**config.mk**
```make
export PLATFORM = ihp-sg13g2
export DESIGN_NAME = alu_control_mdu
export DESIGN_NICKNAME = d
export VERILOG_FILES = /design/src/rtl/alu_control_mdu.sv
export SDC_FILE = /design/constraint.sdc
export NUM_CORES = 1
export LEC_CHECK = 0
export BUFFER_PORTS_ARGS = -buffer_cell sg13g2_buf_2
export CORE_AREA = 22 22 85 88
export DETAILED_ROUTE_END_ITERATION = 7
export DIE_AREA = 0 0 107 110
export PLACE_DENSITY_LB_ADDON = 0.3
export SETUP_SLACK_MARGIN = 0.02
export SLEW_MARGIN = 20
export SYNTH_ARGS = -nofsm -noshare
export SYNTH_HDL_FRONTEND = slang
export SYNTH_SLANG_ARGS = --single-unit
```
**constraint.sdc**
```tcl
create_clock -name clk -period 1.1 [get_ports clk]
set_input_delay 0.055 -clock clk [delete_from_list [all_inputs] [get_ports clk]]
set_output_delay 0.055 -clock clk [all_outputs]
set_load 0.01 [all_outputs]
```
**src/rtl/alu_control_mdu.sv**
```systemverilog
`default_nettype none
// ============================================================================
// Module   : alu_control_mdu
// Desc     : ALU control-code decoder with an optional iterative multiply/divide
//            unit. Define ALU_CONTROL_MDU_EN to build the multiply/divide path.
// Revision : 1.0 - initial release
// ============================================================================
module alu_control_mdu #(
    parameter int XLEN   = 32,
    parameter int CTRL_W = 4
) (
    input  logic              clk,
    input  logic              rst_n,
    input  logic              in_valid,
    output logic              in_ready,
    input  logic [1:0]        aluop,
    input  logic [6:0]        funct7,
    input  logic [2:0]        funct3,
    input  logic [XLEN-1:0]   op_a,
    input  logic [XLEN-1:0]   op_b,
    output logic              out_valid,
    input  logic              out_ready,
    output logic [CTRL_W-1:0] ctrl,
    output logic              is_md,
    output logic [XLEN-1:0]   md_result,
    output logic              illegal
);

    localparam logic [CTRL_W-1:0] c_and  = CTRL_W'(4'b0000);
    localparam logic [CTRL_W-1:0] c_or   = CTRL_W'(4'b0001);
    localparam logic [CTRL_W-1:0] c_add  = CTRL_W'(4'b0010);
    localparam logic [CTRL_W-1:0] c_sll  = CTRL_W'(4'b0011);
    localparam logic [CTRL_W-1:0] c_slt  = CTRL_W'(4'b0100);
    localparam logic [CTRL_W-1:0] c_sltu = CTRL_W'(4'b0101);
    localparam logic [CTRL_W-1:0] c_sub  = CTRL_W'(4'b0110);
    localparam logic [CTRL_W-1:0] c_xor  = CTRL_W'(4'b0111);
    localparam logic [CTRL_W-1:0] c_srl  = CTRL_W'(4'b1000);
    localparam logic [CTRL_W-1:0] c_sra  = CTRL_W'(4'b1010);

    typedef enum logic [1:0] {
        S_IDLE = 2'd0,
        S_CALC = 2'd1,
        S_DONE = 2'd2
    } state_t;

    state_t            r_state;
    state_t            w_state_next;
    logic              r_run;
    logic              w_xfer;
    logic              w_calc_last;
    logic [CTRL_W-1:0] w_base_ctrl;
    logic [CTRL_W-1:0] w_dec_ctrl;
    logic              w_dec_illegal;
    logic              w_dec_md;
    logic [CTRL_W-1:0] r_ctrl;
    logic              r_illegal;

    // r_run holds in_ready low until the first clock edge after reset release
    assign in_ready  = r_run & (r_state == S_IDLE);
    assign w_xfer    = in_valid & in_ready;
    assign out_valid = (r_state == S_DONE);
    assign ctrl      = r_ctrl;
    assign illegal   = r_illegal;

    always_comb begin
        w_base_ctrl = c_add;
        case (funct3)
            3'b000:  w_base_ctrl = c_add;
            3'b001:  w_base_ctrl = c_sll;
            3'b010:  w_base_ctrl = c_slt;
            3'b011:  w_base_ctrl = c_sltu;
            3'b100:  w_base_ctrl = c_xor;
            3'b101:  w_base_ctrl = c_srl;
            3'b110:  w_base_ctrl = c_or;
            default: w_base_ctrl = c_and;
        endcase
    end

    always_comb begin
        w_dec_ctrl    = c_add;
        w_dec_illegal = 1'b0;
        w_dec_md      = 1'b0;
        case (aluop)
            2'b00: w_dec_ctrl = c_add;
            2'b01: w_dec_ctrl = c_sub;
            2'b10: begin
                case (funct7)
                    7'b0000000: w_dec_ctrl = w_base_ctrl;
                    7'b0100000: begin
                        if (funct3 == 3'b000)      w_dec_ctrl    = c_sub;
                        else if (funct3 == 3'b101) w_dec_ctrl    = c_sra;
                        else                       w_dec_illegal = 1'b1;
                    end
`ifdef ALU_CONTROL_MDU_EN
                    7'b0000001: w_dec_md = 1'b1;
`endif
                    default:    w_dec_illegal = 1'b1;
                endcase
            end
            default: begin
                w_dec_ctrl = w_base_ctrl;
                if (funct3 == 3'b101 && funct7 == 7'b0100000)
                    w_dec_ctrl = c_sra;
                else if ((funct3 == 3'b001 || funct3 == 3'b101) &&
                         funct7 != 7'b0000000 && funct7 != 7'b0100000)
                    w_dec_illegal = 1'b1;
            end
        endcase
        if (w_dec_illegal || w_dec_md)
            w_dec_ctrl = c_and;
    end

    always_ff @(posedge clk or negedge rst_n) begin
        if (!rst_n) begin
            r_state   <= S_IDLE;
            r_run     <= 1'b0;
            r_ctrl    <= '0;
            r_illegal <= 1'b0;
        end else begin
            r_state <= w_state_next;
            r_run   <= 1'b1;
            if (w_xfer) begin
                r_ctrl    <= w_dec_ctrl;
                r_illegal <= w_dec_illegal;
            end
        end
    end

    always_comb begin
        w_state_next = r_state;
        case (r_state)
            S_IDLE:  if (w_xfer) w_state_next = w_dec_md ? S_CALC : S_DONE;
            S_CALC:  if (w_calc_last) w_state_next = S_DONE;
            S_DONE:  if (out_ready) w_state_next = S_IDLE;
            default: w_state_next = S_IDLE;
        endcase
    end

`ifdef ALU_CONTROL_MDU_EN
    localparam int CNT_W = $clog2(XLEN + 1);

    logic [CNT_W-1:0]  r_cnt;
    logic [2:0]        r_op;
    logic              r_neg;
    logic              r_div0;
    logic              r_is_md;
    logic [XLEN-1:0]   r_op_a;
    logic [XLEN-1:0]   r_mcand;
    logic [XLEN-1:0]   r_md_result;
    logic [2*XLEN-1:0] r_acc;
    logic [2*XLEN-1:0] w_mul_next;
    logic [2*XLEN-1:0] w_div_next;
    logic [2*XLEN-1:0] w_acc_next;
    logic [2*XLEN-1:0] w_prod;
    logic [XLEN:0]     w_sum;
    logic [XLEN:0]     w_shift;
    logic [XLEN-1:0]   w_diff;
    logic              w_ge;
    logic              w_sa;
    logic              w_sb;
    logic              w_neg_in;
    logic [XLEN-1:0]   w_mag_a;
    logic [XLEN-1:0]   w_mag_b;
    logic [XLEN-1:0]   w_q;
    logic [XLEN-1:0]   w_r;
    logic [XLEN-1:0]   w_fix;

    assign is_md       = r_is_md;
    assign md_result   = r_md_result;
    assign w_calc_last = (r_cnt == CNT_W'(1));

    // Signed variants run on magnitudes; the sign is restored on the last step
    assign w_sa     = op_a[XLEN-1] & (funct3 == 3'b001 || funct3 == 3'b010 ||
                                      funct3 == 3'b100 || funct3 == 3'b110);
    assign w_sb     = op_b[XLEN-1] & (funct3 == 3'b001 || funct3 == 3'b100 ||
                                      funct3 == 3'b110);
    assign w_neg_in = (funct3 == 3'b001 || funct3 == 3'b100) ? (w_sa ^ w_sb) :
                      (funct3 == 3'b010 || funct3 == 3'b110) ? w_sa : 1'b0;
    assign w_mag_a  = w_sa ? -op_a : op_a;
    assign w_mag_b  = w_sb ? -op_b : op_b;

    assign w_sum      = {1'b0, r_acc[2*XLEN-1:XLEN]} +
                        ({(XLEN+1){r_acc[0]}} & {1'b0, r_mcand});
    assign w_mul_next = {w_sum, r_acc[XLEN-1:1]};

    // Partial remainder stays below the divisor, so the difference fits XLEN bits
    assign w_shift    = r_acc[2*XLEN-1:XLEN-1];
    assign w_ge       = (w_shift >= {1'b0, r_mcand});
    assign w_diff     = w_shift[XLEN-1:0] - r_mcand;
    assign w_div_next = {(w_ge ? w_diff : w_shift[XLEN-1:0]), r_acc[XLEN-2:0], w_ge};

    assign w_acc_next = r_op[2] ? w_div_next : w_mul_next;
    assign w_prod     = r_neg ? -w_acc_next : w_acc_next;
    assign w_q        = w_acc_next[XLEN-1:0];
    assign w_r        = w_acc_next[2*XLEN-1:XLEN];

    always_comb begin
        w_fix = '0;
        case (r_op)
            3'b000:                 w_fix = w_prod[XLEN-1:0];
            3'b001, 3'b010, 3'b011: w_fix = w_prod[2*XLEN-1:XLEN];
            3'b100, 3'b101:         w_fix = r_div0 ? '1 : (r_neg ? -w_q : w_q);
            default:                w_fix = r_div0 ? r_op_a : (r_neg ? -w_r : w_r);
        endcase
    end

    always_ff @(posedge clk or negedge rst_n) begin
        if (!rst_n) begin
            r_cnt       <= '0;
            r_op        <= '0;
            r_neg       <= 1'b0;
            r_div0      <= 1'b0;
            r_is_md     <= 1'b0;
            r_op_a      <= '0;
            r_mcand     <= '0;
            r_md_result <= '0;
            r_acc       <= '0;
        end else if (w_xfer) begin
            r_is_md     <= w_dec_md;
            r_md_result <= '0;
            if (w_dec_md) begin
                r_cnt   <= CNT_W'(XLEN);
                r_op    <= funct3;
                r_neg   <= w_neg_in;
                r_div0  <= funct3[2] & (op_b == '0);
                r_op_a  <= op_a;
                r_acc   <= {{XLEN{1'b0}}, (funct3[2] ? w_mag_a : w_mag_b)};
                r_mcand <= funct3[2] ? w_mag_b : w_mag_a;
            end
        end else if (r_state == S_CALC) begin
            r_acc <= w_acc_next;
            r_cnt <= r_cnt - CNT_W'(1);
            if (w_calc_last)
                r_md_result <= w_fix;
        end
    end
`else
    logic unused_ops;

    assign unused_ops  = ^{op_a, op_b};
    assign is_md       = 1'b0;
    assign md_result   = '0;
    assign w_calc_last = 1'b1;
`endif

endmodule
`default_nettype wire

```
==> results.toml, run 1 <==
[critical_path]
cp.arrival_ns = 0.90
worst_setup_path_start_kind = "flip-flop"
rrSetupSlack_ns = 0.24
worstPathMaxFanout = 7
cp-end-kind = "flip-flop"
cp_slowest_cell = "dfrbpq_1"
path_class = "reg2reg"
critPathMaxStageDelay_ns = 0.18
crit_chain = "nor2b_1 -> nand2_2 -> buf_1 -> and2_1 -> a21o_1"
required_ns = 1.14

[clock_tree]
cts_tree = "done"
cts_setup_buffers = 0
clock_sinks = 7
clk_latency_ns = 0.15
cts_made_buffers = 3
cts_root_buf = "buf_2"
path_clk_slew_ns = 0.04
clock_path_buffers = 2
cts_hold_buf = 0
ctsResizeCount = 0
htree_levels = 1

[sta]
clock_skew_ns = 0.001315
fin_tns_setup_ns = 0
drv_fanout = 0
fin_hold_ws_ns = 0.04685
slew_headroom_pct = 93.05
rsz0062_at_grt = "no"
worst_slack_ns = 0.2359
slew_viol_final = 0
worst_pin_slew_ns = 0.1741
setup_viol = 0
finalHoldViolCount = 0
finalCriticalPeriod_ns = 0.8642
fmax_ghz = 1.157
fin_crit_sh_pct = 78.56

[yosys]
yosysTopAreaCell = "dfrbpq_1"
ys_ff_latch = 7
syn_area_sq_um = 1027
synth.most_common_cell = "buf_1"
synthTopCellsByCount = "buf_1, dfrbpq_1"
syn_area_per_cell_sq_um = 11.94
ys.flop_type = "dfrbpq_1"
yosysSeqAreaShare_pct = 33.39
yosys_warnings = 1
synthDistinctLibCells = 22
netlist_instances = 86
synth.top_cell.area_share_pct = 33.39
yosys-top-cells-area = "dfrbpq_1, buf_1, a21o_1"

[global_route]
grt_usage_pct = 3.046
grt_util_metal2_pct = 6.373
global_route.peak_usage_layer = "Metal2"
metal4_usage_pct = 0
grt_pass1_vias = 526
grtUsagemetal3_pct = 5.828
grt_pass1_wl_um = 3715
grt_overflow_total = 0
antenna_found_initial = 0
grt_max_degree = 8

[die]
rows = 17
die_h_um = 110
start_util_pct = 25.42
nWellTaps = 0
die_width_um = 107
core_region_area_sq_um = 4041
ios = 120
die_area_sq_um = 11770

[pwr]
p_leak_uw = 0.1737
p_total_uw = 640.6
p_per_area_nw_per_um2 = 508.7
max-vdd-ir-drop_mv = 1.928

[status]
status = "finished, final reports clean"

[place]
portBuffers = 22
place.gp.congestion = 0.5560
dp_slack_ns = 0.2491
dp_hpwl_um = 2385
dp_cells = 108

[drt]
detail_route.vias_per_cell = 4.125
wl_per_cell_um = 23.59
ant_nets = 0
num_vias = 462
drc = 0
wl_um = 2642
first_pass_iters = 4
dr.first_iter.drc_count = 13

[finish]
syn2layout_area_growth_pct = 22.61
fin_nets = 193
diodes = 0
stdcell_count = 112
nFillCells = 294
layout-drive-gt1-share_pct = 25.89

[job]
drv_cap = 0

[worst_hold_path]
hp-class = "in2reg"
area by class of cell:
cell class | instances | area, sq um | share of cell area [%]
Timing Repair Buffer | 23 | 206.8 | 16.43
Sequential cell | 7 | 342.9 | 27.23
Clock buffer | 3 | 27.22 | 2.161
Multi-Input combinational cell | 40 | 408.2 | 32.42
Inverter | 4 | 21.77 | 1.729
Clock inverter | 1 | 5.443 | 0.4323
Tie cell | 34 | 246.8 | 19.60
cell usage in the layout, fill, tap and decap left out, drive strengths merged:
| cell | count |
|---|---|
| a21o | 3 |
| a21oi | 3 |
| a22oi | 1 |
| and2 | 3 |
| buf | 26 |
| dfrbpq | 7 |
| inv | 5 |
| mux2 | 1 |
| nand2 | 5 |
| nand2b | 2 |
| nand3 | 2 |
| nor2 | 4 |
| nor2b | 4 |
| nor3 | 4 |
| nor4 | 2 |
| o21ai | 4 |
| tiehi | 1 |
| tielo | 33 |
| xor2 | 2 |
worst paths after layout:
kind,from,end,cells after the start
worst max-delay path,r_run$_DFF_PN0_,ctrl[1]$_DFFE_PN0P_,5
worst min-delay path,out_ready,r_state[1]$_DFFE_PN0P_,2
worst max register to register,r_run$_DFF_PN0_,ctrl[1]$_DFFE_PN0P_,5
worst min register to register,illegal$_DFFE_PN0P_,illegal$_DFFE_PN0P_,2
max in group asynchronous,rst_n,ctrl[3]$_DFFE_PN0P_,1
min in group asynchronous,rst_n,r_state[1]$_DFFE_PN0P_,1
layer usage:
layer | vias up | wire, um
Metal5 | - | 0
Metal2 | 195 | 1189
Metal3 | 0 | 1453
Metal4 | 0 | 0
Metal1 | 267 | -
cell families (layout without fill, tap and decap cells):
group                  after synthesis  count (layout)  synth area share (%)
other                                2              34                 1.413
XOR/XNOR                             2               2                 2.827
buffers and inverters               37              31                 25.44
flip-flops                           7               7                 33.39
multiplexers                         1               1                 1.767
AO/OA/AOI/OAI                       11              11                 10.95
AND/OR/NAND/NOR                     26              26                 24.21
power by group:
part	internal, uW	switching (uW)
Sequential	379	9.36
Clock	56.4	55.1
Combinational	56.0	84.2
state kept, by name, summed over array words and instances, names as in the netlist:
| name | cells |
|---|---|
| r_run | 1 |
| r_state | 1 |
| illegal | 1 |
| ctrl | 4 |
stage by stage:
| step | util [%] | instance area, sq um |
|---|---|---|
| floorplan | - | 1259 |
| global placement | 30.35 | 1227 |
| detailed placement | 30.35 | 1227 |
| CTS | 31.16 | 1259 |
| global route | 31.16 | 1259 |
| finish | 31.16 | 1259 |
worst max-delay path: cells and delay by family, from the launching register on:
kind | cells | cell delay (ns)
flops | 1 | 0.18
compound gates | 1 | 0.10
simple gates | 3 | 0.37
buf+inv | 1 | 0.11
Note: power is estimated with default switching activity, not from simulation.
==> run 2, diff against run 1 <==
- clock period: 1.1 -> 0.8 ns (I/O delays scaled with it)
==> results.toml, run 2 (synthesis gave the netlist of run 1 again) <==
[sta]
drv_fanout = 0
fin_hold_ws_ns = 0.02298
fin_tns_setup_ns = 0
clock_skew_ns = 0.006433
slew_viol_final = 0
slew_headroom_pct = 92.96
finalCriticalPeriod_ns = 0.7792
rsz0062_at_grt = "yes"
fmax_ghz = 1.283
setup_viol = 0
fin_crit_sh_pct = 97.40
worst_pin_slew_ns = 0.1765
finalHoldViolCount = 0

[clock_tree]
cts_root_buf = "buf_2"
cts_hold_buf = 0
path_clk_slew_ns = 0.05
cts_made_buffers = 3
clock_path_buffers = 2
htree_levels = 1
clock_sinks = 7
cts_tree = "done"
clk_latency_ns = 0.15

[finish]
final_common_cell = "tielo"
final_cell_mix = "tielo, buf_2, dfrbpq_1"
fin_nets = 199
diodes = 0
syn2layout_area_growth_pct = 30.04
final_core_util_pct = 33.05
stdcell_count = 118
largest_register_ff_count = 4
layout-drive-gt1-share_pct = 30.51

[global_route]
antenna_found_initial = 0
grt_max_degree = 8
grtUsagemetal3_pct = 6.369
metal4_usage_pct = 0
grt_pass1_vias = 579
grt_util_metal2_pct = 7.271
grt_overflow_total = 0
grt_usage_pct = 3.397
grt_pass1_wl_um = 4104
global_route.peak_usage_layer = "Metal2"

[critical_path]
cp.depth = 5
path_class = "reg2reg"
cp_top_family = "simple AND/OR/NAND/NOR gates"
cp-end-kind = "flip-flop"
crit_buf_inv = 1
worst_setup_path_start_kind = "flip-flop"
worstPathMaxFanout = 5
cp.arrival_ns = 0.82
required_ns = 0.85
reg2reg_depth = 5
cp_slowest_cell = "dfrbpq_1"
crit_chain = "nor2b_2 -> nand2_2 -> buf_2 -> and2_1 -> a21o_1"
critPathMaxStageDelay_ns = 0.18

[drt]
wl_metal3_um = 1528
num_vias = 498
wl_metal4_um = 1
first_pass_iters = 3
wl_per_cell_um = 23.50
wl_um = 2773
drc = 0
wl_metal2_um = 1243
detail_route.vias_per_cell = 4.220
ant_nets = 0
dr.first_iter.drc_count = 19

[die]
die_h_um = 110
die_area_sq_um = 11770
die_width_um = 107
rows = 17
nWellTaps = 0
core_region_area_sq_um = 4041
ios = 120
start_util_pct = 25.42

[place]
portBuffers = 22
dp_cells = 109
dp_hpwl_um = 2428
place.gp.congestion = 0.5958

[pwr]
p_seq_share_pct = 59.2
max-vdd-ir-drop_mv = 2.653
pwr-share-comb_pct = 23.2
p_sw_uw = 218.5
p_leak_uw = 0.1710
internal_power_uw = 685.4
p_total_uw = 904.1
p_clk_share_pct = 17.6
p_per_area_nw_per_um2 = 677.0
swShare_pct = 24.17

[worst_hold_path]
hold-path-cell-count = 2
hp-class = "in2reg"

[status]
status = "finished, final reports clean"

[job]
drv_cap = 0
run 2: power by group through the flow:
stage	sequential, uW	clock (uW)	combinational, uW
4_1_cts	535	161	193
3_5_place_dp	541	0	188
5_1_grt	538	175	235
2_1_floorplan	548	0	122
3_3_place_gp	539	0	187
6_report	535	159	210
run 2: area by class of cell:
type | count | area, sq um
fill | 287 | 2705
multi-input combinational | 40 | 435.5
sequential | 7 | 342.9
timing repair buffer | 29 | 255.8
tie | 34 | 246.8
clock buffer | 3 | 27.22
inverter | 4 | 21.77
clock inverter | 1 | 5.443
run 2: through the flow:
stage,setup slack (ns),cell area [sq um]
5_1_grt,-0.04460,1335
3_5_place_dp,-0.05305,1237
2_1_floorplan,0.03671,1263
4_1_cts,0.01207,1294
3_3_place_gp,-0.04994,1237
6_report,0.02082,1335
run 2: worst paths after layout:
path | startpoint | end | slack, ns
max reg2reg | r_run$_DFF_PN0_ | ctrl[1]$_DFFE_PN0P_ | 0.02
max | r_run$_DFF_PN0_ | ctrl[1]$_DFFE_PN0P_ | 0.02
min reg2reg | ctrl[2]$_DFFE_PN0P_ | ctrl[2]$_DFFE_PN0P_ | 0.30
min in group asynchronous | rst_n | r_state[1]$_DFFE_PN0P_ | 0.12
max in group asynchronous | rst_n | r_run$_DFF_PN0_ | 0.65
min | out_ready | r_state[1]$_DFFE_PN0P_ | 0.02
run 2: metal layers:
metal / vias to the layer above / share of wire (%)
Metal5: - / 0
Metal2: 218 / 45
Metal3: 2 / 55
Metal4: 0 / 0.036
Metal1: 278 / -
run 2: timing repair:
action,CTS,global route
setup buffers,3,2
pin swaps,2,3
setup endpoints to repair,3,5
gates resized for setup,1,5
run 2: worst reg2reg max path: stages (launching register included):
cell      delay (ns)
dfrbpq_1        0.18
nor2b_2         0.11
nand2_2         0.10
buf_2           0.11
and2_1          0.08
a21o_1          0.10
==> run 3, diff against run 2 <==
- BUFFER_PORTS_ARGS: -buffer_cell sg13g2_buf_2 -> -buffer_cell sg13g2_buf_4
- SETUP_SLACK_MARGIN: 0.02 -> default
==> results.toml, run 3 (synthesis gave the netlist of run 1 again) <==
[die]
die_area_sq_um = 11770
ios = 120
rows = 17
die_h_um = 110
start_util_pct = 25.42
nWellTaps = 0
die_width_um = 107
core_region_area_sq_um = 4041

[finish]
layout-drive-gt1-share_pct = 26.72
largest_register_ff_count = 4
final_cell_mix = "tielo, buf_4, dfrbpq_1"
diodes = 0
syn2layout_area_growth_pct = 37.63
fin_nets = 197
final_common_cell = "tielo"
nFillCells = 270

[job]
drv_cap = 0

[clock_tree]
clock_sinks = 7
htree_levels = 1
cts_root_buf = "buf_2"
clock_path_buffers = 2
cts_made_buffers = 3
clk_latency_ns = 0.14
cts_hold_buf = 0
path_clk_slew_ns = 0.04
cts_tree = "done"

[critical_path]
cp_slowest_cell = "dfrbpq_1"
worst_setup_path_start_kind = "flip-flop"
path_class = "reg2reg"
rrSetupSlack_ns = 0.03
cp_top_family = "simple AND/OR/NAND/NOR gates"
cp-end-kind = "flip-flop"
cp.arrival_ns = 0.81
required_ns = 0.84
critPathMaxStageDelay_ns = 0.17
crit_buf_inv = 1
crit_chain = "nor2b_2 -> nand2_2 -> buf_2 -> and2_1 -> a21o_1"
worstPathMaxFanout = 5

[drt]
first_pass_iters = 2
dr.first_iter.drc_count = 31
num_vias = 483
detail_route.vias_per_cell = 4.164
wl_um = 2703
wl_per_cell_um = 23.30
drc = 0
ant_nets = 0

[pwr]
swShare_pct = 22.18
p_per_area_nw_per_um2 = 652.5
p_sw_uw = 204.6
p_clk_share_pct = 16.3
pwr-share-comb_pct = 25.5
max-vdd-ir-drop_mv = 1.444
p_seq_share_pct = 58.1
p_leak_uw = 0.1703
internal_power_uw = 717.4

[sta]
rsz0062_at_grt = "yes"
drv_fanout = 0
worst_slack_ns = 0.03024
fmax_ghz = 1.299
fin_crit_sh_pct = 96.22
slew_headroom_pct = 92.95
slew_viol_final = 0
setup_viol = 0
fin_tns_setup_ns = 0
worst_pin_slew_ns = 0.1767
finalHoldViolCount = 0
finalCriticalPeriod_ns = 0.7698
clock_skew_ns = 0.0007910

[status]
status = "finished, final reports clean"

[place]
dp_hpwl_um = 2483
dp_slack_ns = -0.03850
portBuffers = 22
place.gp.congestion = 0.5957

[global_route]
grt_pass1_vias = 576
grt_pass1_wl_um = 4082
grt_max_degree = 8
grt_usage_pct = 3.406
grt_overflow_total = 0
antenna_found_initial = 0

[worst_hold_path]
hp-class = "in2reg"
==> run 3: changes by cell type in the layout (fill, tap and decap cells not counted) <==
cell / change
a21oi_1: +1
nor4_1: +1
buf_4: +22
nor3_2: -1
buf_2: -24
nor3_1: +1
a21oi_2: -1
nor4_2: -1
==> run 3: worst reg2reg max path, stage delays in order, from the launching register on <==
cell	delay, ns
dfrbpq_1	0.17
nor2b_2	0.11
nand2_2	0.10
buf_2	0.10
and2_1	0.08
a21o_1	0.10
==> run 3: worst paths after layout <==
| path | start | endpoint | cells past startpoint |
|---|---|---|---|
| worst min-delay path | out_ready | r_state[1]$_DFFE_PN0P_ | 2 |
| worst max-delay path | r_run$_DFF_PN0_ | ctrl[1]$_DFFE_PN0P_ | 5 |
| min in group asynchronous | rst_n | illegal$_DFFE_PN0P_ | 1 |
| max in group asynchronous | rst_n | r_state[1]$_DFFE_PN0P_ | 1 |
| worst min register to register | illegal$_DFFE_PN0P_ | illegal$_DFFE_PN0P_ | 2 |
| worst max register to register | r_run$_DFF_PN0_ | ctrl[1]$_DFFE_PN0P_ | 5 |
==> run 3: area by class of cell <==
class                   count  area, sq um  share of cell area, %
flip-flops and latches      7        342.9                  24.26
tie cells                  34        246.8                  17.46
multi-input cells          40        411.9                  29.14
inverters                   4        21.77                  1.540
clock inverters             1        5.443                 0.3851
repair buffers             27        357.4                  25.29
clock buffers               3        27.22                  1.926
==> run 3: metal layers <==
metal   vias up  GRT usage [%]  wire length, um
Metal5        -              0                0
Metal4        0              0                2
Metal3        2          6.592             1542
Metal2      206          7.026             1157
Metal1      275              -                -
==> run 3: power groups by stage <==
stage / Sequential, uW / Clock (uW) / Combinational [uW]
after floorplan: 548 / 0 / 122
after global placement: 540 / 0 / 227
after detailed placement: 542 / 0 / 228
after CTS: 537 / 157 / 229
after global routing: 539 / 172 / 267
final: 536 / 151 / 236
==> run 3: timing repair <==
action                                  in CTS  in global routing
endpoints found under the setup margin       0                  4
setup buffers                                0                  1
resized for setup                            0                  1
==> run 3: through the flow <==
stage / util, % / hold WS (ns) / std cells / power, uW / area (sq um)
2_1_floorplan: - / 0.1138 / 118 / 669.6 / 1263
3_3_place_gp: 33.95 / 0.1974 / 111 / 767.5 / 1372
3_5_place_dp: 33.95 / 0.2033 / 111 / 769.9 / 1372
4_1_cts: 34.76 / 0.04721 / 115 / 923.1 / 1404
5_1_grt: 34.98 / 0.04545 / 116 / 978.7 / 1413
6_report: 34.98 / 0.04516 / 116 / 922.2 / 1413
